--- src/rtl/mpt_pkg.sv ---
// Shared MPT types: supervisor physical address, access kinds, walk fault
// codes, and the walker arbiter state encoding.
package mpt_pkg;

  localparam int unsigned SPA_W = 56;

  typedef union packed {
    logic [SPA_W-1:0] raw;
    struct packed {
      logic [SPA_W-13:0] ppn;
      logic [11:0]       offset;
    } fields;
  } spa_t_u;

  typedef enum logic [1:0] {
    MPT_ACCESS_READ  = 2'd0,
    MPT_ACCESS_WRITE = 2'd1,
    MPT_ACCESS_EXEC  = 2'd2
  } mpt_access_e;

  // FMT_NO_FAULT is zero so a cleared result register reads as "no fault".
  typedef enum logic [1:0] {
    FMT_NO_FAULT      = 2'd0,
    FMT_BAD_MODE      = 2'd1,
    FMT_RESERVED_BITS = 2'd2,
    FMT_BAD_PTE       = 2'd3
  } page_format_fault_e;

  typedef enum logic [1:0] {
    ARB_IDLE  = 2'd0,
    ARB_ISSUE = 2'd1,
    ARB_BUSY  = 2'd2
  } mptw_arb_state_e;

endpackage

--- src/rtl/rr_select.sv ---
// Round-robin picker: first valid requester at or after ptr, wrapping.
module rr_select #(
  parameter int unsigned N_REQ = 2,
  parameter int unsigned IDX_W = $clog2(N_REQ)
) (
  input  logic [N_REQ-1:0] valid,
  input  logic [IDX_W-1:0] ptr,
  output logic [N_REQ-1:0] grant,
  output logic [IDX_W-1:0] idx,
  output logic             any
);

  // Scan N_REQ positions starting from ptr; the first hit wins.
  always_comb begin
    int unsigned j;
    grant = '0;
    idx   = '0;
    any   = 1'b0;
    j     = 0;
    for (int unsigned k = 0; k < N_REQ; k++) begin
      j = (int'(ptr) + k) % N_REQ;
      if (!any && valid[IDX_W'(j)]) begin
        any                = 1'b1;
        grant[IDX_W'(j)]   = 1'b1;
        idx                = IDX_W'(j);
      end
    end
  end

endmodule

--- src/rtl/mptw_arbiter.sv ---
// Shares one MPT walker between N_REQ requesters with round-robin fairness.
// Handshake: a requester's walk is accepted in the cycle req_ready_o[i]
// pulses while req_valid_i[i] is high; the walker takes the transaction in
// the cycle walker_valid_o && walker_ready_i; the response is a single-cycle
// rsp_valid_o pulse with no backpressure.
module mptw_arbiter
  import mpt_pkg::*;
#(
  parameter int unsigned N_REQ = 2,
  parameter int unsigned IDX_W = $clog2(N_REQ)
) (
  input  logic                           clk_i,
  input  logic                           rst_ni,
  input  logic                           flush_i,
  input  logic                           mptw_enable_i,
  input  logic [N_REQ-1:0]               req_valid_i,
  input  spa_t_u [N_REQ-1:0]             req_spa_i,
  input  mpt_access_e [N_REQ-1:0]        req_access_i,
  output logic [N_REQ-1:0]               req_ready_o,
  output logic                           walker_valid_o,
  output spa_t_u                         walker_spa_o,
  output mpt_access_e                    walker_access_o,
  input  logic                           walker_ready_i,
  input  logic                           walk_done_i,
  input  logic                           access_fault_i,
  input  page_format_fault_e             format_error_i,
  output logic [N_REQ-1:0]               rsp_valid_o,
  output logic                           rsp_access_fault_o,
  output page_format_fault_e             rsp_format_error_o,
  output logic                           busy_o,
  output logic [IDX_W-1:0]               owner_o,
  output mptw_arb_state_e                state_o
);

  mptw_arb_state_e    state_q, state_d;
  logic [IDX_W-1:0]   rr_ptr_q;
  logic [IDX_W-1:0]   owner_q;
  spa_t_u             spa_q;
  mpt_access_e        access_q;
  logic [N_REQ-1:0]   rsp_valid_q;
  logic               rsp_af_q;
  page_format_fault_e rsp_fe_q;

  logic [N_REQ-1:0]   sel_grant;
  logic [IDX_W-1:0]   sel_idx;
  logic               sel_any;
  logic               grant_en;
  logic               done_fire;
  logic [N_REQ-1:0]   owner_oh;
  logic [IDX_W-1:0]   rr_ptr_next;

  rr_select #(
    .N_REQ (N_REQ),
    .IDX_W (IDX_W)
  ) u_rr_select (
    .valid (req_valid_i),
    .ptr   (rr_ptr_q),
    .grant (sel_grant),
    .idx   (sel_idx),
    .any   (sel_any)
  );

  assign owner_oh    = N_REQ'(1) << owner_q;
  assign rr_ptr_next = (owner_q == IDX_W'(N_REQ - 1)) ? '0 : owner_q + IDX_W'(1);

  // Next-state logic; flush always returns to IDLE and wins over walk_done.
  always_comb begin
    state_d   = state_q;
    grant_en  = 1'b0;
    done_fire = 1'b0;
    case (state_q)
      ARB_IDLE: begin
        if (!flush_i && mptw_enable_i && sel_any) begin
          grant_en = 1'b1;
          state_d  = ARB_ISSUE;
        end
      end
      ARB_ISSUE: begin
        if (flush_i)             state_d = ARB_IDLE;
        else if (walker_ready_i) state_d = ARB_BUSY;
      end
      ARB_BUSY: begin
        if (flush_i) begin
          state_d = ARB_IDLE;
        end else if (walk_done_i) begin
          done_fire = 1'b1;
          state_d   = ARB_IDLE;
        end
      end
      default: state_d = ARB_IDLE;
    endcase
  end

  // State, latched transaction, owner, pointer and registered response.
  always_ff @(posedge clk_i or negedge rst_ni) begin
    if (!rst_ni) begin
      state_q     <= ARB_IDLE;
      rr_ptr_q    <= '0;
      owner_q     <= '0;
      spa_q       <= '0;
      access_q    <= MPT_ACCESS_READ;
      rsp_valid_q <= '0;
      rsp_af_q    <= 1'b0;
      rsp_fe_q    <= FMT_NO_FAULT;
    end else begin
      state_q     <= state_d;
      rsp_valid_q <= done_fire ? owner_oh : '0;
      if (grant_en) begin
        spa_q    <= req_spa_i[sel_idx];
        access_q <= req_access_i[sel_idx];
        owner_q  <= sel_idx;
      end
      if (done_fire) begin
        rsp_af_q <= access_fault_i;
        rsp_fe_q <= format_error_i;
        rr_ptr_q <= rr_ptr_next;
      end
    end
  end

  // The accept pulse is combinational, so it is also gated by reset to keep
  // every output low while reset is held.
  assign req_ready_o        = (grant_en && rst_ni) ? sel_grant : '0;
  assign walker_valid_o     = (state_q == ARB_ISSUE) && !flush_i;
  assign walker_spa_o       = spa_q;
  assign walker_access_o    = access_q;
  assign rsp_valid_o        = flush_i ? '0 : rsp_valid_q;
  assign rsp_access_fault_o = rsp_af_q;
  assign rsp_format_error_o = rsp_fe_q;
  assign busy_o             = (state_q != ARB_IDLE);
  assign owner_o            = owner_q;
  assign state_o            = state_q;

endmodule
--- config.mk ---
export PLATFORM = asap7
export DESIGN_NAME = mptw_arbiter
export DESIGN_NICKNAME = d
export VERILOG_FILES = /design/src/rtl/mpt_pkg.sv /design/src/rtl/rr_select.sv /design/src/rtl/mptw_arbiter.sv
export SDC_FILE = /design/constraint.sdc
export NUM_CORES = 1
export LEC_CHECK = 0
export BUFFER_PORTS_ARGS = -buffer_cell BUFx2_ASAP7_75t_R
export CAP_MARGIN = 10
export CORE_UTILIZATION = 52
export CORNER = BC
export DETAILED_ROUTE_END_ITERATION = 10
export GPL_TIMING_DRIVEN = 0
export PLACE_DENSITY = 0.87
export RECOVER_POWER = 100
export SYNTH_ARGS = -nofsm -noshare
export SYNTH_HDL_FRONTEND = slang
export SYNTH_SLANG_ARGS = --single-unit
--- constraint.sdc ---
# times in ps, capacitances in fF
create_clock -name clk_i -period 460 [get_ports clk_i]
set_input_delay 92 -clock clk_i [delete_from_list [all_inputs] [get_ports clk_i]]
set_output_delay 92 -clock clk_i [all_outputs]
set_load 2 [all_outputs]
==> summary by stage, run 1 <==
Timing
The final sum of negative setup slack is 0 ps. The smallest clock period supported by the final layout is computed as 347 ps. Setup repair after global routing left no endpoint under its margin. The maximum clock frequency is 2880 MHz.

The part of the cycle the worst path needs is 75.4%. Headroom to the max-slew limit came out at 22.7%. Setup slack on the critical path of the routed design comes to 113 ps. The count of pins over their slew limit is 0.

The setup clock skew after layout is 3.35 ps. The hold violation count in the final report is 0. The number of endpoints failing setup at the final stage is 0. The transition time of the tightest slew-check pin is 247 ps.

Synthesis
Summing every instance area after synthesis gives 53.3 um2. The synthesized netlist contains 19 unique library cells. The fraction of post-synthesis cell area in the top cell type by area is 47.6%.

For this run, the number of Yosys warnings is 1. The share of the Yosys chip area taken by registers is 47.6%. In this run, synthesis produced a sequential element count of 67.

After technology mapping, the gate count stands at 374. The cell type with the highest aggregate area in the netlist is DFFASRHQNx1_ASAP7_75t_R. The commonest cells after synthesis are 67 x DFFASRHQNx1_ASAP7_75t_R, 67 x INVx1_ASAP7_75t_R, 63 x AND2x2_ASAP7_75t_R. The most used flip-flop cell after synthesis is DFFASRHQNx1_ASAP7_75t_R. The mean instance size in the synthesized netlist is 0.143 um2. Ranked by total cell area, the synthesized netlist is headed by DFFASRHQNx1_ASAP7_75t_R 48%, AO221x1_ASAP7_75t_R 16%, OA21x2_ASAP7_75t_R 11%. The share of synthesized flip-flops with an asynchronous set or reset is 100%.

Hold path
The tightest min-delay check is of the flip-flop to flip-flop type. The destination of the worst hold path is rsp_valid_q[1]. The beginning of the worst hold path is owner_o. Counting instances, the worst hold path has a depth of 1.

Worst setup path
Data arrives at the worst endpoint at 255 ps. In this run the critical register-to-register path is launched from state_o[1]. Counting cells, the worst reg-to-reg path comes to 5. By startpoint and endpoint, the worst setup path is classified as input pin to output pin. The register-to-register setup slack is 258 ps. The endpoint identified for the worst register-to-register timing path is walker_spa_o[50]. Data on the critical path is required at its endpoint by 368 ps. The largest driver fanout on the critical path is 69. STA classifies the critical path endpoint as an output pin. STA classifies the critical path startpoint as an input pin.

Clocking
The clock net in this run drives a total of 67 sinks. Clock-pin slew was measured on the worst setup and hold paths at 24 ps. The number of hold buffers added after CTS was 0. The number of buffers added for setup after CTS is 0. The H-tree was split into 3 levels. The clock tree root driver cell is BUFx2_ASAP7_75t_R. The number of gates resized after CTS was 0. TritonCTS built the clock tree.

The clock latency at the later pin of the worst-skew pair is 45 ps. The deepest clock path buffer count is 2. In this run, CTS created clock tree buffers numbering 9.

Detailed routing
After detailed routing, the M3 layer carries 642 um of wire. Summing over every cut layer, the via total after detailed routing is 4751. The wire length after detailed routing is 1.41 mm. The per-cell routed wire length is 1.94 um.

The number of nets still failing antenna checks after routing is 0. The wire length on M4 is 234 um. For this run, design rule violations remaining after detail routing come to 0. In the final routing, the length of wire on M2 measures 416 um.

The via density per instance is 6.56. The initial DRC count is 179. The number of detailed-routing iterations run before antenna repair is 4.

Pwr
In this run the static leakage power is 35.9 nW. The power density relative to cell area is 9650 nW/um2. VDD sags by at most 3.35 mV.

Finish
Once layout is complete, the utilization of the core stands at 73.3%. The count of nets after finishing is 773. The finished layout holds 724 standard cells, fillers aside. The post-synthesis to final-layout area growth is 38.8%. The number of inserted diodes is 0. Cells with a size suffix above 1 make up 56.2% of the layout. The filler cell count is 565.

Placement
The congestion estimate from routability-driven global placement came to 0.560. The total instance count after detailed placement is 709. In this run the tool buffered the top-level ports with 195 buffer cells. The worst setup timing slack at the placement stage is 114 ps. Detailed placement finished with a half-perimeter wire length of 1.11 mm.

Floorplanning
Row generation in the floorplan step produced 37 rows. The floorplan step defined a core boundary enclosing 101 um2. The die covers 147 um2. Once the floorplan was initialized, standard cells occupied 52.8% of the core.

The die is 12.1 um tall. The number of I/O pins is 197. The die is 12.1 um wide.

Flow run
The number of max-cap violations is 0.

Global route
The first global-routing pass estimated 2.21 mm of wire. Entering global routing, the biggest net connects 70 pins. The number of global-route vias before repair was 4636.

The overall routing resource usage is 11.7%. The total congestion overflow after global routing is 0.

Status
The run finished with clean final reports.
## state kept, by name, indices dropped and copies added, names as in the netlist
register,count
state_o,2
rr_ptr_q,1
walker_spa_o,56
rsp_format_error_o,2
rsp_valid_q,2
walker_access_o,2
rsp_access_fault_o,1
owner_o,1
## cells by family (layout without fill, tap and decap cells)
| family | Yosys count | in the layout | synth area share, % |
|---|---|---|---|
| flip-flops | 67 | 67 | 47.6 |
| AO/OA/AOI/OAI | 124 | 124 | 28.4 |
| buffers and inverters | 101 | 311 | 10.4 |
| AND/OR/NAND/NOR | 81 | 81 | 13.4 |
| other | 1 | 67 | 0.0821 |
## how the worst max path moves through the flow
stage / from / endpoint / slack (ps) / depth (start not counted)
floorplan: flush_i / req_ready_o[1] / 177 / 5
CTS: rst_ni / req_ready_o[0] / 114 / 3
detailed placement: rst_ni / req_ready_o[0] / 114 / 3
finish: rst_ni / req_ready_o[0] / 113 / 3
global placement: rst_ni / req_ready_o[0] / 120 / 3
global route: rst_ni / req_ready_o[1] / 106 / 3
## cell type report
| cell class | count | area [um2] | share of cell area [%] |
|---|---|---|---|
| Timing Repair Buffer | 195 | 14.2 | 19.2 |
| Tie cell | 67 | 2.93 | 3.96 |
| Buffer | 32 | 2.42 | 3.27 |
| Clock buffer | 14 | 1.43 | 1.93 |
| Tap cell | 74 | 2.16 | 2.92 |
| Multi-Input combinational cell | 205 | 22.3 | 30.2 |
| Inverter | 69 | 3.02 | 4.08 |
| Sequential cell | 67 | 25.4 | 34.3 |
| Clock inverter | 1 | 0.0729 | 0.0986 |
## critical path, stage by stage
cell and delay, ps:
BUFx2_ASAP7_75t_R 78, AND4x1_ASAP7_75t_R 42, BUFx2_ASAP7_75t_R 17
## routing by layer
layer | track usage (%) | vias to the layer above | part of all wire (%)
M1 | - | 1753 | -
M2 | 23.6 | 2431 | 30
M3 | 22.5 | 451 | 46
M4 | 5.97 | 116 | 17
M5 | 6.00 | 0 | 7.9
M6 | 0 | 0 | 0
M7 | 0 | - | 0
## placed cells by master, fill, tap and decap left out, drive strengths merged
cell       instances
AO221             58
AND3               4
AND4               2
OR4                1
NOR2               5
AOI21              2
OR5                1
TIEHI             67
BUF              241
AND2              63
OR3                1
NAND2              4
AO21               4
DFFASRHQN         67
INV               70
OA21              60
## stage by stage
stage	area [um2]	hold WS, ps	total power, mW
detailed placement	72.6	43.8	0.577
floorplan	56.2	41.4	0.470
global route	74.0	45.9	0.737
global placement	72.6	42.9	0.573
finish	74.0	43.8	0.714
CTS	74.1	44.0	0.716
## report_power, final
part	switching [mW]	leakage [nW]	internal, mW
clock	0.0747	1.09	0.0686
combinational	0.140	26.7	0.145
sequential	0.0174	8.06	0.269
total	0.232	35.9	0.482
Power figures use the tool's default switching activity.
==> inputs of run 2 (changes only) <==
- CORE_UTILIZATION: 52 -> 49
- PLACE_DENSITY: 0.87 -> 0.83
- clock period: 460 -> 330 ps (I/O delays scaled with it)
==> run 2 against run 1 <==
Sequential power increased by 40%. Final area increased by 0.34%. Clock power increased by 52%. Clock skew decreased by 0.36 ps. Global-route usage decreased by 0.67 points. Flip-flop and latch count unchanged. Sequential share of layout area decreased by 0.11 points. Clock-buffer cell count increased by 2. Via count increased by 0.40%. Non-clock buffer count unchanged. Largest cell class unchanged. Total power increased by 42%. Setup slack got worse by 82 ps.
==> summary by stage, run 2 (synthesized netlist as in run 1, its figures left out) <==
Finish
The final design instance area without fill is 74.2 um2. The post-synthesis to final-layout area growth is 39.2%. The register with the most flip-flops in the layout has 56 of them. The final non-filler cell total is 727. The number of inserted diodes is 0. In the layout the commonest cells are 237 x BUFx2_ASAP7_75t_R, 69 x INVx1_ASAP7_75t_R, 67 x DFFASRHQNx1_ASAP7_75t_R, 67 x TIEHIx1_ASAP7_75t_R, 63 x AND2x2_ASAP7_75t_R. The most common library cell in the layout ignoring fill and taps is BUFx2_ASAP7_75t_R. The layout cell share with drive strength beyond 1 is 56.2%. For this run, the post-layout net count is 773. The utilization of the core after routing is 69.8%.

Detailed routing
The number of detailed-routing iterations run before antenna repair is 4. Once detail routing completed, the nets flagged for antenna violations numbered 0. The wire length after detailed routing is 1.42 mm. In the routed layout, each cell is associated on average with a via count of 6.56. The via total after detailed routing is 4770. The per-cell routed wire length is 1.96 um. In the routed design, unresolved DRC markers number 0. The initial DRC count is 138.

Timing
For this run, the top clock speed supported by timing is 3340 MHz. Hold timing on the final database bottoms out at a slack of 30.9 ps. The worst-case headroom to the max-slew limit is 25.9%. Setup slack closes at 30.6 ps. In the finished design, the share of the clock period the worst path needs comes to 90.7%. The final sum of negative setup slack is 0 ps. Subtracting the final worst setup slack from the clock period gives 299 ps. Setup repair after global routing left no endpoint under its margin. Setup violations remaining at the end of the flow were counted as 0. The hold violation count in the final report came to 0.

At the pin with the least slew margin, the transition time is 237 ps. The count of pins over their slew limit is 0. The clock arrives with 2.99 ps of skew.

Worst setup path
The category of cells accounting for the largest share of critical-path delay is buffers and inverters. The maximum single-stage delay on the critical path is 81 ps. For the worst setup path, the data required time is 264 ps. STA classifies the critical path startpoint as an input pin. The standard cell with the maximum stage delay on the critical path is BUFx2_ASAP7_75t_R.

The cell that appears most often on the critical path is BUFx2_ASAP7_75t_R. Along the worst path, the maximum fanout reaches 69. The worst setup path is captured at an output pin. The number of buffers and inverters on the critical path is 2.

For the worst flop-to-flop path, the logic depth is 5. The reg-to-reg critical path endpoint is walker_spa_o[54]. In this run the critical register-to-register path is launched from state_o[0]. The critical path goes through BUFx2, AND4x1, BUFx2. The data arrival at the endpoint of the critical path is 233 ps. The destination of the critical timing path is req_ready_o[0]. The register-to-register setup slack is 128 ps. The critical path runs through a total of 3 cells. The category of the most critical setup path is input pin to output pin.

The critical path starts at rst_ni.

Clocking
TritonCTS built the clock tree. The count of instances resized after the clock tree is built is 0. The number of buffers added for setup after CTS is 0. The total clock sinks is 67. The H-tree was split into 3 levels. Clock latency on the worst-skew pair, taken at its later pin, is 44 ps. After clock tree synthesis, the clock-pin slew on the worst setup and hold paths is 25 ps. Clock tree synthesis selected as its root buffer the cell BUFx2_ASAP7_75t_R.

In this run, post-CTS hold repair placed 0 buffers. The deepest clock path buffer count is 2. The TritonCTS buffer count is 9.

Pwr
Cell internal power was estimated by the tool at 0.692 mW. The proportion of power drawn by combinational gates is 39.1%. VDD sags by at most 4.98 mV. The power density relative to cell area is 13700 nW/um2.

The share of power burned in registers is 39.4%. In this run the static leakage power is 36.1 nW. The net switching power is 0.322 mW. The clock network fraction of total power is 21.5%. The switching part of the total is 31.7%. The post-layout total power is 1.01 mW.

Placement
The number of input and output port buffers inserted is 195. The worst setup timing slack at the placement stage is 35.6 ps. The congestion estimate from routability-driven global placement came to 0.553. Detailed placement finished with a half-perimeter wire length of 1.12 mm.

The total instance count after detailed placement is 711. The standard cell area after detailed placement is 72.6 um2.

Global route
The wire length of the first global-routing pass is 2.17 mm. The number of global-route vias before repair is 4525. The pin count of the biggest net entering global routing is 70.

The total congestion overflow after global routing is 0. The overall routing resource usage is 11.0%.

Floorplanning
The row count is 38. In this run the standard cell core region covers 106 um2. The die outline area is 154 um2.

The horizontal die dimension is 12.4 um. The initial core utilization is 50.1%. For this design the top-level I/O count stands at 197. The height of the chip is 12.4 um.

Flow run
The number of max-cap violations is 0.

Hold path
The class of the worst hold path is input pin to flip-flop.

Status
The flow ran to the end, and the final reports show no timing, DRC or antenna violations.
run 2: changes by cell type in the layout (fill, tap and decap cells not counted):
cell                before  now
BUFx12_ASAP7_75t_R       0    2
BUFx2_ASAP7_75t_R      235  237
BUFx8_ASAP7_75t_R        4    2
INVx3_ASAP7_75t_R        1    0
run 2: worst reg2reg max path, stage delays in order, from the launching register on:
cell and delay, ps:
DFFASRHQNx1_ASAP7_75t_R 56, INVx1_ASAP7_75t_R 21, OR5x1_ASAP7_75t_R 49, BUFx2_ASAP7_75t_R 31
AO221x1_ASAP7_75t_R 30, OA21x2_ASAP7_75t_R 14
run 2: worst min-delay path by stage:
stage	slack, ps	depth (start not counted)	from	end
after CTS	30	2	format_error_i[0]	rsp_format_error_o[0]
final	31	2	format_error_i[0]	rsp_format_error_o[0]
after global placement	43	1	owner_o	rsp_valid_q[1]
after global routing	28	2	format_error_i[0]	rsp_format_error_o[0]
after floorplan	41	1	owner_o	rsp_valid_q[1]
after detailed placement	45	1	rr_ptr_q	rr_ptr_q
run 2: power groups by stage:
stage	sequential, mW	clock (mW)	combinational (mW)
CTS	0.399	0.220	0.398
global route	0.402	0.229	0.414
global placement	0.407	0	0.392
floorplan	0.404	0	0.250
detailed placement	0.408	0	0.396
finish	0.399	0.218	0.396
run 2: final cells by class:
cell class,count,area [um2]
plain buffers,32,2.42
tie cells,67,2.93
flip-flops and latches,67,25.4
repair buffers,195,14.2
multi-input cells,205,22.3
fillers,596,32.2
inverters,69,3.02
clock buffers,16,1.69
well taps,76,2.22
run 2: routing by layer:
layer / wire, um / share of wire, % / global-route usage, % / vias to the layer above
M2: 466 / 33 / 23.8 / 2484
M4: 224 / 16 / 5.47 / 106
M1: - / - / - / 1754
M5: 114 / 8.0 / 5.53 / 0
M7: 0 / 0 / 0 / -
M3: 618 / 43 / 20.2 / 426
M6: 0 / 0 / 0 / 0
==> inputs of run 3 (changes only) <==
--- a/config.mk
+++ b/config.mk
@@ -9,3 +9,3 @@
 export CAP_MARGIN = 10
-export CORE_UTILIZATION = 49
+export CORE_UTILIZATION = 40
 export CORNER = BC
@@ -13,4 +13,4 @@
 export GPL_TIMING_DRIVEN = 0
-export PLACE_DENSITY = 0.83
-export RECOVER_POWER = 100
+export PLACE_DENSITY = 0.7
+export RECOVER_POWER = 50
 export SYNTH_ARGS = -nofsm -noshare
==> constraint.sdc (replaced) <==
# times in ps, capacitances in fF
create_clock -name clk_i -period 330 [get_ports clk_i]
set_input_delay 0 -clock clk_i [delete_from_list [all_inputs] [get_ports clk_i]]
set_output_delay 0 -clock clk_i [all_outputs]
set_load 2 [all_outputs]
==> run 3 against run 2 <==
Final cell count is 28% higher. Clock-buffer cell count down 1. Final area rose by 20%. Sequential share of layout area is 5.7 points lower. Via count rose by 18%. Largest cell class is now buffers.
==> summary by stage, run 3 (synthesized netlist as in run 1, its figures left out) <==
Floorplanning
The initial core utilization is 40.9%. The core area is 130 um2. The height of the chip is 13.5 um.

The number of I/O pins is 197. The die covers 183 um2. The row count is 42. Measured along the x axis, the die boundary spans 13.5 um.

Clocking
The TritonCTS buffer count is 9. Clock-pin slew was measured on the worst setup and hold paths at 15 ps. The clock reaches the later pin of the worst-skew pair after 46 ps.

Post-CTS timing repair inserted 0 buffers for setup. The clock tree root driver cell is BUFx4_ASAP7_75t_R. After clock tree synthesis, the flow added hold-fix buffers numbering 148. In this run the deepest clock path goes through 2 buffers.

The clock drives 67 sinks. The clock tree from TritonCTS is done. The count of instances resized after the clock tree is built is 0. The level count of the clock H-tree is 3.

Pwr
The switching part of the total is 30.5%. The design draws 1.10 mW. Across the VDD grid, the largest voltage drop is 4.29 mV. Per report_power, the sequential group accounts for 36.4% of the total. The internal power of the cells totals 0.766 mW. Combinational cells account for 41.1% of the total power.

The net switching power is 0.336 mW. The clock network fraction of total power is 22.5%. The power density relative to cell area is 12400 nW/um2. In this run the static leakage power is 47.8 nW.

Timing
Setup violations remaining at the end of the flow were counted as 0. In the finished design, the share of the clock period the worst path needs comes to 68.0%. Adding up every negative setup slack in the final design gives 0 ps. Setup repair after global routing left no endpoint under its margin. The transition time of the tightest slew-check pin is 241 ps. The clock arrives with 2.70 ps of skew. The count of pins over their slew limit is 0. The worst-case headroom to the max-slew limit is 24.7%.

For this run, the top clock speed supported by timing is 4460 MHz. The hold violation count in the final report is 0. The clock period minus final worst setup slack is 224 ps.

Global route
Summed over all layers, the global routing overflow is 0. The wire length of the first global-routing pass is 2.46 mm. The overall routing resource usage is 10.6%.

The pin count of the biggest net entering global routing is 70. The number of global-route vias before repair was 5307.

Worst setup path
The startpoint of the most critical register-to-register path is rr_ptr_q. The launch point of the worst path is state_o[1]. For the worst setup path, the data arrival time is 224 ps. The endpoint required time on the critical path is 330 ps. The critical path launch point type is a flip-flop. Of all nets on the critical path, the largest fanout is 10. STA classifies the critical path endpoint as an output pin. The critical path in this run is classified as flip-flop to output pin.

Finish
The library cells used most frequently in the layout, excluding fill and tap cells, are 417 x BUFx2_ASAP7_75t_R, 67 x INVx1_ASAP7_75t_R, 67 x DFFASRHQNx1_ASAP7_75t_R, 67 x TIEHIx1_ASAP7_75t_R, 63 x AND2x2_ASAP7_75t_R. The filler cell count is 631. The number of inserted diodes is 0. The register with the most flip-flops in the layout has 56 of them.

The net count of the finished layout is 968. Leaving out fill and tap cells, the most frequent cell in the layout is BUFx2_ASAP7_75t_R. Compared with the post-synthesis result, the final layout area differs by 67.0%. The layout cell share with drive strength beyond 1 is 66.5%.

Detailed routing
The via density per instance is 6.06. The routed design uses 239 um of M4 wire. In the detailed route, the total length drawn on M3 is 762 um. Detailed routing inserted a total of 5626 vias.

After detailed routing, the wire length on M2 is 518 um. The number of detailed-routing iterations run before antenna repair is 6. The per-cell routed wire length is 1.78 um.

The initial DRC count is 164. Summed over all layers, the routed wires come to 1.65 mm. After detailed routing, the number of remaining DRC violations is 0. The count of nets left with antenna violations once routing finished came out at 0.

Hold path
The class of the worst hold path is input pin to flip-flop. The worst hold path begins at req_access_i[3].

Placement
The number of input and output port buffers inserted is 195. The total half-perimeter wirelength after legalization and detailed placement is 1.13 mm. Routability-driven placement finished with a final weighted congestion of 0.564.

Status
The flow ran to the end, and the final reports show no timing, DRC or antenna violations.

Flow run
The tool flagged a number of max-cap violations equal to 0.
-- run 3: changes by cell type in the layout (fill, tap and decap cells not counted) --
cell,before,now
BUFx12_ASAP7_75t_R,2,3
BUFx2_ASAP7_75t_R,237,417
BUFx3_ASAP7_75t_R,1,6
BUFx4_ASAP7_75t_R,0,9
BUFx8_ASAP7_75t_R,2,1
INVx1_ASAP7_75t_R,69,67
INVx2_ASAP7_75t_R,0,2
-- run 3: metrics by stage --
stage          util (%)  std cells  hold WS, ps  setup slack (ps)  instance area, um2
3_3_place_gp       55.9        719         15.0               136                72.9
4_1_cts            65.6        882        -20.0               104                85.6
3_5_place_dp       55.9        719         15.1               134                72.9
6_report           68.2        929         2.33               106                89.0
5_1_grt            68.2        929        0.173              96.9                89.0
2_1_floorplan         -        440        -16.9               156                56.2
-- run 3: path summary, 6_finish.rpt --
kind	slack [ps]	depth (start not counted)	to
max	106	5	req_ready_o[1]
min	2	5	walker_access_o[1]
max reg2reg	121	7	walker_spa_o[48]
min reg2reg	41	1	rsp_valid_q[1]
max in group asynchronous	274	2	walker_spa_o[11]
min in group asynchronous	3	2	walker_spa_o[51]
-- run 3: final cells by class --
class	instances	area [um2]	share of cell area, %
well taps	84	2.45	2.75
multi-input cells	205	22.3	25.1
plain buffers	32	2.49	2.80
inverters	69	3.05	3.42
repair buffers	390	28.4	31.9
flip-flops and latches	67	25.4	28.5
clock buffers	15	1.94	2.18
tie cells	67	2.93	3.29
-- run 3: power groups by stage --
stage / registers [mW] / clock network [mW] / logic (mW)
finish: 0.401 / 0.248 / 0.453
global route: 0.404 / 0.261 / 0.473
CTS: 0.401 / 0.251 / 0.439
detailed placement: 0.408 / 0 / 0.397
global placement: 0.407 / 0 / 0.395
floorplan: 0.404 / 0 / 0.250
-- run 3: critical path, stage by stage, from the launching register on --
cell and delay (ps):
DFFASRHQNx1_ASAP7_75t_R 58, AND4x1_ASAP7_75t_R 30, OA21x2_ASAP7_75t_R 24, BUFx2_ASAP7_75t_R 26, AND3x1_ASAP7_75t_R 21, BUFx2_ASAP7_75t_R 16
-- run 3: per-layer routing --
layer | share of wire, % | vias up | track usage, %
M1 | - | 2143 | -
M2 | 31 | 2882 | 21.0
M3 | 46 | 468 | 21.0
M4 | 14 | 129 | 5.39
M5 | 7.8 | 2 | 5.12
M6 | 0 | 2 | 0
M7 | 0 | - | 0
